$ cat config.mk
export PLATFORM = ihp-sg13g2
export DESIGN_NAME = uart_cmd_host
export DESIGN_NICKNAME = d
export VERILOG_FILES = /design/src/rtl/uart_cmd_host.sv
export SDC_FILE = /design/constraint.sdc
export NUM_CORES = 1
export LEC_CHECK = 0
export BUFFER_PORTS_ARGS = -buffer_cell sg13g2_buf_2
export CORE_ASPECT_RATIO = 1.4
export CORE_UTILIZATION = 45
export DETAILED_ROUTE_END_ITERATION = 8
export GPL_ROUTABILITY_DRIVEN = 0
export PLACE_DENSITY = 0.66
export SYNTH_ARGS = -nofsm -noshare
export SYNTH_HDL_FRONTEND = slang
export SYNTH_SLANG_ARGS = --single-unit
$ cat constraint.sdc
create_clock -name clk -period 1.5 [get_ports clk]
set_clock_uncertainty 0.05 [all_clocks]
set_input_delay 0 -clock clk [delete_from_list [all_inputs] [get_ports clk]]
set_output_delay 0 -clock clk [all_outputs]
set_load 0.01 [all_outputs]
$ cat src/rtl/uart_cmd_host.sv
// uart_cmd_host
//   Host-side initiator for the UART command protocol. Accepts one request,
//   sends it as a 6-byte frame "A5 cmd addr d0 d1 chk" on the TX byte stream,
//   then collects the 6-byte reply "5A status addr d0 d1 chk" from the RX byte
//   stream. The reply is checked and reported with an error code. A response
//   timeout bounds the wait.
//
//   Optional feature macro: UART_CMD_HOST_RETRY_EN
//     When defined, a BADSOF / BADCHK / TIMEOUT result causes one resend of
//     the latched frame. The second result is reported with rsp_retried=1.
//     When undefined, every first result is reported and rsp_retried stays 0.
//
// Ports
//   clk, rst                  clock, synchronous active-high reset
//   req_valid/req_ready       request handshake (ready only in IDLE, not in reset)
//   req_cmd, req_addr         command and address bytes
//   req_data                  payload, d0=[7:0], d1=[15:8]
//   tx_valid/tx_ready/tx_data TX byte stream
//   rx_valid/rx_data          RX byte stream, one pulse per byte
//   rsp_valid                 one-cycle result pulse
//   rsp_err                   0 OK, 1 BADSOF, 2 BADCHK, 3 ADDRMISMATCH, 4 TIMEOUT
//   rsp_status/addr/data      reply bytes 1, 2 and {4,3}
//   rsp_retried               result came from the resent frame
module uart_cmd_host #(
    parameter int TIMEOUT_CYCLES = 100000
) (
    input  logic        clk,
    input  logic        rst,
    input  logic        req_valid,
    output logic        req_ready,
    input  logic [7:0]  req_cmd,
    input  logic [7:0]  req_addr,
    input  logic [15:0] req_data,
    output logic        tx_valid,
    output logic [7:0]  tx_data,
    input  logic        tx_ready,
    input  logic        rx_valid,
    input  logic [7:0]  rx_data,
    output logic        rsp_valid,
    output logic [2:0]  rsp_err,
    output logic [7:0]  rsp_status,
    output logic [7:0]  rsp_addr,
    output logic [15:0] rsp_data,
    output logic        rsp_retried
);

    localparam int TW = $clog2(TIMEOUT_CYCLES + 1);

    localparam logic [7:0] SOF_CMD  = 8'hA5;
    localparam logic [7:0] SOF_RSP  = 8'h5A;
    localparam logic [7:0] CMD_PING = 8'h03;

    localparam logic [2:0] ERR_OK      = 3'd0;
    localparam logic [2:0] ERR_BADSOF  = 3'd1;
    localparam logic [2:0] ERR_BADCHK  = 3'd2;
    localparam logic [2:0] ERR_ADDR    = 3'd3;
    localparam logic [2:0] ERR_TIMEOUT = 3'd4;

    typedef enum logic [1:0] {S_IDLE, S_SEND, S_WAIT} state_t;

    state_t          state_q;
    logic [5:0][7:0] frame_q;    // latched command frame, [0] = A5
    logic [2:0]      idx_q;      // TX byte index
    logic [2:0]      rx_cnt_q;   // RX bytes captured so far
    logic [4:0][7:0] rxb_q;      // reply bytes 0..4; byte 5 is checked on arrival
    logic [TW-1:0]   tmo_q;
    logic            retried_q;  // current attempt is the resend

    logic            tx_valid_q;
    logic [7:0]      tx_data_q;
    logic            rsp_valid_q;
    logic [2:0]      rsp_err_q;
    logic [7:0]      rsp_status_q;
    logic [7:0]      rsp_addr_q;
    logic [15:0]     rsp_data_q;
    logic            rsp_retried_q;

    logic [7:0]      req_chk_d;
    logic [7:0]      rx_chk_d;
    logic [2:0]      fr_err_d;
    logic            rx_last_d;
    logic            tmo_exp_d;
    logic            done_d;
    logic [2:0]      done_err_d;
    logic            retry_d;

    assign req_ready   = (state_q == S_IDLE) && !rst;
    assign tx_valid    = tx_valid_q;
    assign tx_data     = tx_data_q;
    assign rsp_valid   = rsp_valid_q;
    assign rsp_err     = rsp_err_q;
    assign rsp_status  = rsp_status_q;
    assign rsp_addr    = rsp_addr_q;
    assign rsp_data    = rsp_data_q;
    assign rsp_retried = rsp_retried_q;

    always_comb begin
        req_chk_d = SOF_CMD ^ req_cmd ^ req_addr ^ req_data[7:0] ^ req_data[15:8];
        rx_chk_d  = rxb_q[0] ^ rxb_q[1] ^ rxb_q[2] ^ rxb_q[3] ^ rxb_q[4];

        // Priority: SOF, then checksum (incoming byte is b5), then address.
        if (rxb_q[0] != SOF_RSP)
            fr_err_d = ERR_BADSOF;
        else if (rx_data != rx_chk_d)
            fr_err_d = ERR_BADCHK;
        else if (frame_q[1] != CMD_PING && rxb_q[2] != frame_q[2])
            fr_err_d = ERR_ADDR;
        else
            fr_err_d = ERR_OK;

        rx_last_d  = (state_q == S_WAIT) && rx_valid && (rx_cnt_q == 3'd5);
        // A completing byte in the expiry cycle wins over the timeout.
        tmo_exp_d  = (state_q == S_WAIT) && (tmo_q == '0) && !rx_last_d;
        done_d     = rx_last_d || tmo_exp_d;
        done_err_d = rx_last_d ? fr_err_d : ERR_TIMEOUT;

`ifdef UART_CMD_HOST_RETRY_EN
        retry_d = done_d && !retried_q &&
                  (done_err_d == ERR_BADSOF || done_err_d == ERR_BADCHK ||
                   done_err_d == ERR_TIMEOUT);
`else
        retry_d = 1'b0;
`endif
    end

    always_ff @(posedge clk) begin
        if (rst) begin
            state_q       <= S_IDLE;
            frame_q       <= '0;
            idx_q         <= '0;
            rx_cnt_q      <= '0;
            rxb_q         <= '0;
            tmo_q         <= '0;
            retried_q     <= 1'b0;
            tx_valid_q    <= 1'b0;
            tx_data_q     <= 8'h00;
            rsp_valid_q   <= 1'b0;
            rsp_err_q     <= '0;
            rsp_status_q  <= '0;
            rsp_addr_q    <= '0;
            rsp_data_q    <= '0;
            rsp_retried_q <= 1'b0;
        end else begin
            rsp_valid_q <= 1'b0;
            case (state_q)
                S_IDLE: begin
                    if (req_valid) begin
                        frame_q    <= {req_chk_d, req_data[15:8], req_data[7:0],
                                       req_addr, req_cmd, SOF_CMD};
                        idx_q      <= '0;
                        tx_valid_q <= 1'b1;
                        tx_data_q  <= SOF_CMD;
                        retried_q  <= 1'b0;
                        state_q    <= S_SEND;
                    end
                end
                S_SEND: begin
                    if (tx_ready) begin
                        if (idx_q == 3'd5) begin
                            tx_valid_q <= 1'b0;
                            rx_cnt_q   <= '0;
                            rxb_q      <= '0;
                            tmo_q      <= TW'(TIMEOUT_CYCLES);
                            state_q    <= S_WAIT;
                        end else begin
                            idx_q     <= idx_q + 3'd1;
                            tx_data_q <= frame_q[idx_q + 3'd1];
                        end
                    end
                end
                S_WAIT: begin
                    if (retry_d) begin
                        // Resend the same latched frame from the start.
                        retried_q  <= 1'b1;
                        idx_q      <= '0;
                        tx_valid_q <= 1'b1;
                        tx_data_q  <= SOF_CMD;
                        state_q    <= S_SEND;
                    end else if (done_d) begin
                        rsp_valid_q   <= 1'b1;
                        rsp_err_q     <= done_err_d;
                        rsp_status_q  <= rxb_q[1];
                        rsp_addr_q    <= rxb_q[2];
                        rsp_data_q    <= {rxb_q[4], rxb_q[3]};
                        rsp_retried_q <= retried_q;
                        state_q       <= S_IDLE;
                    end else begin
                        tmo_q <= (tmo_q == '0) ? '0 : tmo_q - TW'(1);
                        if (rx_valid) begin
                            rxb_q[rx_cnt_q] <= rx_data;
                            rx_cnt_q        <= rx_cnt_q + 3'd1;
                        end
                    end
                end
                default: state_q <= S_IDLE;
            endcase
        end
    end

endmodule

Word-level counts from Yosys, hierarchy flattened:

Cells that the tools add are included.

* bits of input ports: 45
* output and inout bits: 47
* register bits after elaboration: 151
* word-level logic and storage cells: 116

* equal/unequal tests: 15
* $lt $le $gt $ge: 3
* multiplexer cells: 42
* $add $sub $neg: 3
* reductions and logical operators: 22
* bitwise gates (word level): 9

Operators by type and width (number)
* $mux 40: 4
* $pmux 40 s2: 1
* $mux 17: 4
* $xor 8x8->8: 7
* $bwmux 40: 1
* $mux 8: 5
* $pmux 17 s2: 1
* $bmux 8 s3: 1
* $demux 8 s3: 1
* $mux 3: 8
* $logic_not 17->1: 1
* $sub 17x1->17 const B: 1
* $ne 8x8->1: 2
* $pmux 8 s2: 1
* $reduce_and 4->1: 4
* $mux 2: 7
* $ne 2x2->1 const B: 7
* $pmux 3 s2: 2
* $lt 3x4->1 const B: 2
* $ne 8x2->1 const B: 1
* $ne 8x7->1 const B: 1
* $logic_and 1x1->1: 7
* $add 3x1->3 const B: 2
* $eq 3x3->1 const B: 2
* other kinds (15): 21

Depth between registers and ports, before layout:

Gate-level depths: netlist of the first run.

* depth in word-level cells: 8
* gate-level depth with buffers: 10
* gate-level depth less buffers: 6

Worst setup path before layout of the first run:

No wires, ideal clock.

* path type: register to register
* from: register idx_q[1]
* to: register tmo_q[14]
* slack: 110 ps
* required time: 1328 ps
* library setup time: 122 ps
* clock period less this slack: 1390 ps
* arrival time: 1218 ps
* stages on the path, launching flop included: 9
* cell sequence: dfrbpq_1 buf_2 nand2b_1 or4_1 buf_2 a221oi_1 nand4_1 xor2_1 nor2_1

* cells in the longest elaborated chain, start to end: 3

Ends and longest elaborated chain
* start, declared: line 63 `logic [2:0] idx_q;`
* start signal, assigned: line 166 `idx_q <= idx_q + 3'd1;`
* $eq 3x3->1: line 159 `if (idx_q == 3'd5) begin`
* $ne 2x2->1 (no line)
* $reduce_and 4->1 (no line)
* end signal, assigned: line 163 `tmo_q <= TW'(TIMEOUT_CYCLES);`
* end signal, assigned: line 188 `tmo_q <= (tmo_q == '0) ? '0 : tmo_q - TW'(1);`
* end, declared: line 66 `logic [TW-1:0] tmo_q;`

Every way passes these cells.
A chain may end at the register's enable or synchronous reset.

Worst setup path in the final report of the first run:

* from: register tmo_q[3]
* to: register tmo_q[14]

* cells in the longest elaborated chain, start to end: 6
* elaborated cells between the ends (all ways): 10
* those cells by class: add/sub (1); eq/ne (1); mux (3); reduce/logical (5)

Ends and longest elaborated chain
* parallel branches: the longest is 6 deep, another holds $sub 17x1->17

Parallel ways; which one is timed is not known. The select of a mux whose other input is x is not followed.

==> flow_summary.toml, run 1 <==
[power_and_ir_drop]
p_sw_share_pct = 16.19
power.share.sequential_pct = 52.2
p_int_mw = 8.993
p_comb_share_pct = 5.2
powerDensity_mw_per_mm2 = 564.5
switching_power_mw = 1.738
p_leak_nw = 883.3
ir_drop_mv = 8.531
power_frac_clock_pct = 42.6

[run_status]
outcome = "finished, violations left"
violations = "fanout limit"

[global_routing]
use_metal2_pct = 23.95
use_metal4_pct = 0.5015
track_usage_pct = 8.745
grt_pass1_wl_um = 45890
grt_max_degree = 17
gr-usage-metal3_pct = 11.67
grt.busiest_layer = "Metal2"
gr-total-overflow = 0
grt_pass1_vias = 6856
antenna_found_initial = 0

[route]
ant_nets = 0
initialDrtViolationCount = 366
route.detailed.drc = 0
first_pass_iters = 5
vias = 6783
wl_um = 29500
wl_per_cell_um = 23.60
viasPerCell = 5.426

[floorplanning]
die_w_um = 185.9
num_rows = 55
nWellTaps = 0
die_h_um = 246.3
dieArea_sq_mm = 0.04580
start_util_pct = 45.95
core_sq_mm = 0.03123
ioPinCount = 92

[worst_setup_path]
worstPathCellList = "nor4_2 > buf_2 > buf_1 > nand4_1 > a221oi_1 > nand4_1 > xor2_1 > nor2_1"
path_common_cell = "nand4_1"
cp_max_fo = 4
critPathSlowestCell = "nor4_2"
worstSetupStartpoint = "tmo_q[3]$_SDFFE_PP0P_"
cp_top_family = "simple AND/OR/NAND/NOR gates"
worst_ep_required_time_ns = 1.69
arrival_ns = 1.66
r2r_start = "tmo_q[3]$_SDFFE_PP0P_"
critPathKind = "reg -> reg"
path_buf_inv = 2
critPathLaunchType = "flip-flop"
cp_slowest_stage_delay_ns = 0.23
end_kind = "flip-flop"

[placed_design]
hpwl_um = 22490
dp.cells = 1137
dp_slack_ns = -0.02453
io_buffers = 90

[layout]
nets = 1288
final_common_cell = "tiehi"
post-route-util_pct = 60.87
drive_gt1_share_pct = 19.36
area_delta_synth_final_pct = 32.45
most-common-layout-cells = "tiehi, dfrbpq_1, nand2_1"
instances_no_fill = 1250
n_antenna_cell = 0

[yosys]
synth_area_sq_mm = 0.01435
yosysUniqueCellTypes = 35
syn_avg_cell_area_sq_um = 16.65
seq_area_frac_synth_pct = 51.54
synth-seq-cells = 151
syn_inst = 862
synth_flop_cell = "dfrbpq_1"
synth_warnings = 1

[clock_tree]
insertion_delay_ns = 0.37
cts.htree.levels = 5
clock-sinks = 151
clk_pin_slew_ns = 0.03
clock_path_buffers = 3
cts-root-buf = "buf_8"
cts_tree = "done"
cts_buffers = 49

[sta]
finalHoldViolations = 0
fin_crit_ns = 1.466
setup_viol = 0
setup_slack_ns = 0.03435
drv_fanout = 1
tightest_slew_ns = 0.4615
max_slew_margin_pct = 81.60
max_freq_ghz = 0.6823
period_share_pct = 97.71
drv_slew = 0
rsz0062_at_grt = "true"

[min_path]
hp-class = "in -> reg"
min-delay-start = "req_data[11]"

[job]
maxCapViolations = 0
==> flip-flops by register name, indices dropped and copies added (netlist names) <==
signal and count:
tx_data 8, tx_valid 1, rsp_err 3, frame_q 41, rsp_addr 8, state_q 2, idx_q 3, rsp_status 8
rsp_data 16, rxb_q 40, rx_cnt_q 3, rsp_valid 1, tmo_q 17
==> synthesized netlist by cell type (3+ instances only) <==
library cell,n,area share [%]
inv_1,23,0.87
nand3_1,11,0.70
xnor2_1,64,6.5
nand2b_1,25,1.6
a221oi_1,4,0.40
nand2_2,29,2.2
buf_2,13,0.82
nand4_1,13,0.99
o21ai_1,43,2.7
a21oi_2,31,3.1
buf_8,3,0.49
nand2_1,145,7.3
nor2b_1,7,0.44
a21oi_1,70,4.4
xor2_1,15,1.5
nor4_1,8,0.61
and3_1,6,0.53
a22oi_1,17,1.3
mux2_1,9,1.1
dfrbpq_1,151,52
nor3_1,26,1.6
a21o_1,21,1.9
buf_1,40,2.0
nor2_1,68,3.4
and2_1,7,0.44
==> per-stage QoR <==
stage | TNS (ns) | area, sq um | power [mW] | hold WS, ns
finish | 0 | 19010 | 10.73 | 0.1405
global route | -0.5392 | 19010 | 11.05 | 0.1193
CTS | 0 | 18900 | 10.77 | 0.1146
detailed placement | -0.1016 | 16570 | 6.119 | 0.1131
global placement | 0 | 16570 | 6.115 | 0.1093
floorplan | 0 | 15440 | 5.931 | 0.02116
==> tightest hold or removal path, cell delays in order <==
cell           delay (ns)
dlygate4sd3_1        0.36
buf_2                0.08
nand2_1              0.03
a21oi_1              0.05
==> kinds of logic (layout without fill, tap and decap cells) <==
kind of cell | after synthesis | after routing | synth area share [%]
DFF | 151 | 151 | 51.54
muxes | 10 | 10 | 1.403
buffers and inverters | 80 | 318 | 4.311
xor gates and xnor gates | 79 | 79 | 7.989
AOI/OAI and AO/OA | 186 | 186 | 13.82
and+or+nand+nor | 354 | 354 | 20.83
other | 2 | 152 | 0.1011
==> power by group through the flow <==
| stage | combinational, mW | clock [mW] | sequential [mW] |
|---|---|---|---|
| after detailed placement | 0.469 | 0 | 5.65 |
| after CTS | 0.546 | 4.62 | 5.61 |
| after global placement | 0.466 | 0 | 5.65 |
| after floorplan | 0.294 | 0 | 5.64 |
| after global routing | 0.616 | 4.82 | 5.61 |
| final | 0.555 | 4.57 | 5.61 |
==> area by class of cell <==
cell class / count / area [sq um]
Clock buffer: 49 / 1504
Sequential cell: 151 / 7399
Clock inverter: 9 / 48.99
Timing Repair Buffer: 237 / 2480
Multi-Input combinational cell: 629 / 6350
Inverter: 23 / 125.2
Fill cell: 1651 / 12220
Tie cell: 152 / 1103
==> worst paths after layout <==
check,endpoint,slack (ns),depth (start not counted)
max,tmo_q[14]$_SDFFE_PP0P_,0.03,8
max reg2reg,tmo_q[14]$_SDFFE_PP0P_,0.03,8
min reg2reg,rsp_data[4]$_SDFFE_PP0P_,0.24,2
min,frame_q[35]$_SDFFE_PP0P_,0.14,4
==> timing repair <==
item	in CTS	in global routing
hold buffers	47	0
gates resized for setup	0	19
setup endpoints to repair	8	75
endpoints found under the hold margin	90	0
pin swaps	1	13
setup buffers	1	7
==> metal layers <==
| layer | up-vias | routed length (um) |
|---|---|---|
| Metal3 | 170 | 11110 |
| Metal4 | 2 | 1270 |
| Metal2 | 2975 | 17110 |
| Metal5 | - | 1 |
| Metal1 | 3636 | - |
(Power assumes the default switching activity.)
==> run 2, diff against run 1 <==
--- a/config.mk
+++ b/config.mk
@@ -10,7 +10,8 @@
 export CORE_UTILIZATION = 45
 export DETAILED_ROUTE_END_ITERATION = 8
 export GPL_ROUTABILITY_DRIVEN = 0
-export PLACE_DENSITY = 0.66
+export PLACE_DENSITY = 0.77
+export SLEW_MARGIN = 30
 export SYNTH_ARGS = -nofsm -noshare
 export SYNTH_HDL_FRONTEND = slang
 export SYNTH_SLANG_ARGS = --single-unit
==> constraint.sdc (replaced) <==
create_clock -name clk -period 1.5 [get_ports clk]
set_clock_uncertainty 0.05 [all_clocks]
set_input_delay 0.3 -clock clk [delete_from_list [all_inputs] [get_ports clk]]
set_output_delay 0.3 -clock clk [all_outputs]
set_load 0.01 [all_outputs]
==> run 2 against run 1 <==
  * The run still ends with fanout limit unresolved
  * Die area unchanged
  * Maximum frequency increased by 1.9%
  * Sequential share of layout area grew 1.5 points
  * Clock power about the same
  * Utilization shrank 2.3 points
  * Hold slack worse by 0.086 ns
  * Wire length down 1.4%
==> flow_summary.toml, run 2 (synthesis gave the netlist of run 1 again) <==
[sta]
max_slew_margin_pct = 88.67
finalSetupTns_ns = 0
fin_crit_ns = 1.438
drv_fanout = 1
max_freq_ghz = 0.6955
finalHoldViolations = 0
rsz0062_at_grt = "true"
tightest_slew_ns = 0.2840
setup_viol = 0
drv_slew = 0
period_share_pct = 95.86

[clock_tree]
cts.htree.levels = 5
insertion_delay_ns = 0.38
cts-root-buf = "buf_8"
clock_path_buffers = 3
cts_buffers = 49
cts_tree = "done"
clk_pin_slew_ns = 0.03
cts_hold_buf = 0
clock-sinks = 151

[power_and_ir_drop]
powerDensity_mw_per_mm2 = 583.3
p_leak_nw = 919.6
ir_drop_mv = 16.63

[layout]
top_regs = "frame_q: 41 flops, rxb_q: 40 flops, tmo_q: 17 flops"
largest_register_ff_count = 41
top_register = "frame_q"
area_delta_synth_final_pct = 27.35
most-common-layout-cells = "dfrbpq_1, tiehi, nand2_1"
design_area_sq_mm = 0.01828
n_antenna_cell = 0
nFillCells = 1652
drive_gt1_share_pct = 19.90
nets = 1239

[worst_setup_path]
arrival_ns = 1.63
cp_top_family = "simple AND/OR/NAND/NOR gates"
cp_max_fo = 7
critPathSlowestCell = "dfrbpq_1"
worstPathCellList = "nor4_2 > buf_2 > and3_1 > nand3_1 > nand2_1 > buf_8 > buf_1 > nand2_1 > a21oi_2"
critPathLaunchType = "flip-flop"
worst_ep_required_time_ns = 1.69
end_kind = "flip-flop"
cp_slowest_stage_delay_ns = 0.19
path_buf_inv = 3
critPathKind = "reg -> reg"
path_common_cell = "nand2_1"

[route]
first_pass_iters = 5
ant_nets = 0
vias = 6739
wl_per_cell_um = 24.23
wl_um = 29100
initialDrtViolationCount = 401
viasPerCell = 5.611
route.detailed.drc = 0

[global_routing]
track_usage_pct = 8.583
grt_pass1_vias = 6750
grt_pass1_wl_um = 44980
grt.busiest_layer = "Metal2"
gr-total-overflow = 0
grt_max_degree = 17
antenna_found_initial = 0
gr-usage-metal3_pct = 11.56
use_metal4_pct = 0.8610
use_metal2_pct = 23.00

[floorplanning]
core_sq_mm = 0.03123
start_util_pct = 45.95
nWellTaps = 0
dieArea_sq_mm = 0.04580
num_rows = 55
die_w_um = 185.9
ioPinCount = 92
die_h_um = 246.3

[placed_design]
dpl_cell_area_sq_mm = 0.01658
hpwl_um = 22690
io_buffers = 90

[min_path]
hp-class = "in -> reg"

[run_status]
outcome = "finished, violations left"
violations = "fanout limit"

[job]
maxCapViolations = 0
## run 2: final timing paths
check / from / to / slack (ns) / depth (start not counted)
min: req_cmd[6] / frame_q[14]$_SDFFE_PP0P_ / 0.05 / 3
max: tmo_q[11]$_SDFFE_PP0P_ / rsp_addr[0]$_SDFFE_PP0P_ / 0.06 / 9
min reg2reg: rsp_data[3]$_SDFFE_PP0P_ / rsp_data[3]$_SDFFE_PP0P_ / 0.24 / 2
max reg2reg: tmo_q[11]$_SDFFE_PP0P_ / rsp_addr[0]$_SDFFE_PP0P_ / 0.06 / 9
## run 2: final cells by class
| cell class | instances | area (sq um) | share of cell area, % |
|---|---|---|---|
| clock buffers | 49 | 1504 | 8.228 |
| inverters | 23 | 125.2 | 0.6849 |
| flip-flops and latches | 151 | 7397 | 40.47 |
| multi-input cells | 629 | 6372 | 34.86 |
| tie cells | 152 | 1103 | 6.035 |
| clock inverters | 9 | 48.99 | 0.2680 |
| repair buffers | 188 | 1729 | 9.459 |
## run 2: timing repair
item,4_1_cts,5_1_grt
endpoints found under the setup margin,9,87
gates resized for setup,0,12
pin swaps,2,7
setup buffers,2,6
## run 2: tightest hold or removal path: stages
cell and delay (ns):
buf_2 0.06, nand2_1 0.03, a21oi_1 0.05
## run 2: routing by layer
metal   part of all wire [%]  wire (um)
Metal2                    56      16360
Metal3                    38      10910
Metal4                   6.2       1815
Metal5                 0.014          4
## run 2: where the power goes
group	total, mW	internal, mW	switching [mW]
combinational	0.477	0.182	0.295
sequential	5.61	5.57	0.0399
clock	4.58	3.18	1.40
total	10.7	8.93	1.74
## run 2: metrics by stage
stage          instances  worst slack [ns]  total power [mW]  util, %  hold WS, ns
2_1_floorplan       1012            0.1098             5.931        -       0.2237
5_1_grt             1201          -0.02691             10.97    58.52     0.002418
4_1_cts             1195           0.02069             10.68    58.14      0.03530
6_report            1201           0.06217             10.66    58.52      0.05441
3_5_place_dp        1135          -0.07871             6.108    53.09       0.2338
3_3_place_gp        1135          0.009428             6.098    53.09       0.2315
==> run 3, diff against run 2 <==
--- a/config.mk
+++ b/config.mk
@@ -6,12 +6,13 @@
 export NUM_CORES = 1
 export LEC_CHECK = 0
 export BUFFER_PORTS_ARGS = -buffer_cell sg13g2_buf_2
+export CAP_MARGIN = 25
 export CORE_ASPECT_RATIO = 1.4
 export CORE_UTILIZATION = 45
 export DETAILED_ROUTE_END_ITERATION = 8
 export GPL_ROUTABILITY_DRIVEN = 0
-export PLACE_DENSITY = 0.77
-export SLEW_MARGIN = 30
+export PLACE_DENSITY = 0.74
+export SLEW_MARGIN = 40
 export SYNTH_ARGS = -nofsm -noshare
 export SYNTH_HDL_FRONTEND = slang
 export SYNTH_SLANG_ARGS = --single-unit
==> constraint.sdc (replaced) <==
create_clock -name clk -period 1.8 [get_ports clk]
set_clock_uncertainty 0.05 [all_clocks]
set_input_delay 0.36 -clock clk [delete_from_list [all_inputs] [get_ports clk]]
set_output_delay 0.36 -clock clk [all_outputs]
set_load 0.01 [all_outputs]
==> run 3 against run 2 <==
  * The run still ends with fanout limit unresolved
  * Sequential share of layout area is 0.86 points higher
  * Die area stayed put
  * Global-route usage is 0.32 points lower
  * Critical path depth is 3 lower
  * Register-to-register slack better by 0.07 ns
  * Combinational power is 18% lower
  * Sequential cell count stayed put
  * Wire length is 2.6% lower
  * Power is 17% lower
  * Highest routed layer is now Metal4
==> flow_summary.toml, run 3 (synthesis gave the netlist of run 1 again) <==
[layout]
nFillCells = 1710
drive_gt1_share_pct = 18.57
n_antenna_cell = 0
area_delta_synth_final_pct = 24.71
nets = 1212
largest_register_ff_count = 41
top_register = "frame_q"
multi_input_area_sq_mm = 0.006323
register_area_sq_mm = 0.007397
instances_no_fill = 1174
top_regs = "frame_q: 41 flops, rxb_q: 40 flops, tmo_q: 17 flops"
most-common-layout-cells = "dfrbpq_1, tiehi, nand2_1"
post-route-util_pct = 57.31

[power_and_ir_drop]
ir_drop_mv = 8.824
p_leak_nw = 931.0
powerDensity_mw_per_mm2 = 496.6
p_total_mw = 8.889

[run_status]
violations = "fanout limit"
outcome = "finished, violations left"

[worst_setup_path]
worstSetupEndpoint = "rxb_q[18]$_SDFFE_PP0P_"
arrival_ns = 1.86
timing.rr.end = "rxb_q[18]$_SDFFE_PP0P_"
worst_ep_required_time_ns = 2.00
critPathKind = "reg -> reg"
cp_max_fo = 8
worstSetupStartpoint = "tmo_q[0]$_SDFFE_PP0P_"
end_kind = "flip-flop"
critPathLaunchType = "flip-flop"
r2r_start = "tmo_q[0]$_SDFFE_PP0P_"
rrSetupSlack_ns = 0.14
reg2reg_depth = 6

[route]
first_pass_iters = 7
initialDrtViolationCount = 397
ant_nets = 0
route.detailed.drc = 0
wl_um = 28330
vias = 6599
wl_per_cell_um = 24.13
viasPerCell = 5.621

[clock_tree]
postCtsSetupBuffers = 0
cts.htree.levels = 5
clk_pin_slew_ns = 0.03
cts_resized = 0
insertion_delay_ns = 0.37
clock_path_buffers = 3
cts_buffers = 49
cts_tree = "done"
clock-sinks = 151
cts-root-buf = "buf_8"
cts_hold_buf = 0

[global_routing]
grt_max_degree = 17
grt_pass1_wl_um = 43680
grt_pass1_vias = 6745
gr-total-overflow = 0
track_usage_pct = 8.267
antenna_found_initial = 0

[floorplanning]
start_util_pct = 45.95
die_w_um = 185.9
core_sq_mm = 0.03123
die_h_um = 246.3
nWellTaps = 0
dieArea_sq_mm = 0.04580
ioPinCount = 92
num_rows = 55

[sta]
period_share_pct = 92.45
rsz0062_at_grt = "false"
drv_fanout = 1
setup_viol = 0
tightest_slew_ns = 0.4751
max_freq_ghz = 0.6009
fin_crit_ns = 1.664
drv_slew = 0
finalSetupTns_ns = 0
max_slew_margin_pct = 81.05
hold_slack_ns = 0.09371
finalHoldViolations = 0

[placed_design]
dp.cells = 1114
hpwl_um = 22190
io_buffers = 90

[min_path]
hp-class = "in -> reg"

[job]
maxCapViolations = 0
==> run 3: through the flow <==
step	cell area (sq um)	setup slack (ns)
3_3_place_gp	16310	0.1778
6_report	17900	0.1358
3_5_place_dp	16310	0.08582
4_1_cts	17860	0.1260
2_1_floorplan	15440	0.4098
5_1_grt	17900	0.0009670
==> run 3: where the power goes <==
| part | switching [mW] | total, mW | internal [mW] |
|---|---|---|---|
| registers | 0.0347 | 4.67 | 4.64 |
| clock network | 1.18 | 3.83 | 2.65 |
| logic | 0.240 | 0.390 | 0.151 |
| total | 1.45 | 8.89 | 7.44 |
==> run 3: worst min path at each step <==
stage,end,from,cells past startpoint
after floorplan,frame_q[47]$_SDFFE_PP0P_,frame_q[47]$_SDFFE_PP0P_,2
after global placement,rsp_data[10]$_SDFFE_PP0P_,rsp_data[10]$_SDFFE_PP0P_,2
after detailed placement,rsp_data[10]$_SDFFE_PP0P_,rsp_data[10]$_SDFFE_PP0P_,2
after CTS,state_q[0]$_SDFFE_PP0P_,tx_ready,2
after global routing,state_q[0]$_SDFFE_PP0P_,tx_ready,2
final,state_q[0]$_SDFFE_PP0P_,tx_ready,2
==> run 3: layer usage <==
layer	GRT usage (%)	up-vias	wire, um
Metal5	0	-	0
Metal4	0.3122	0	1149
Metal3	11.79	172	11280
Metal2	21.87	2951	15910
Metal1	-	3476	-
==> run 3: layout make-up <==
class / count / share of cell area, %
clock buffers: 49 / 8.403
clock inverters: 9 / 0.2737
inverters: 23 / 0.6994
multi-input cells: 629 / 35.32
flip-flops and latches: 151 / 41.32
tie cells: 152 / 6.163
repair buffers: 161 / 7.815
==> run 3: worst max-delay path, stage by stage, from the launching register on <==
cell      delay [ns]
dfrbpq_1        0.21
nor4_2          0.27
and3_1          0.24
nand2_1         0.14
and3_1          0.11
o21ai_1         0.32
a21o_1          0.20
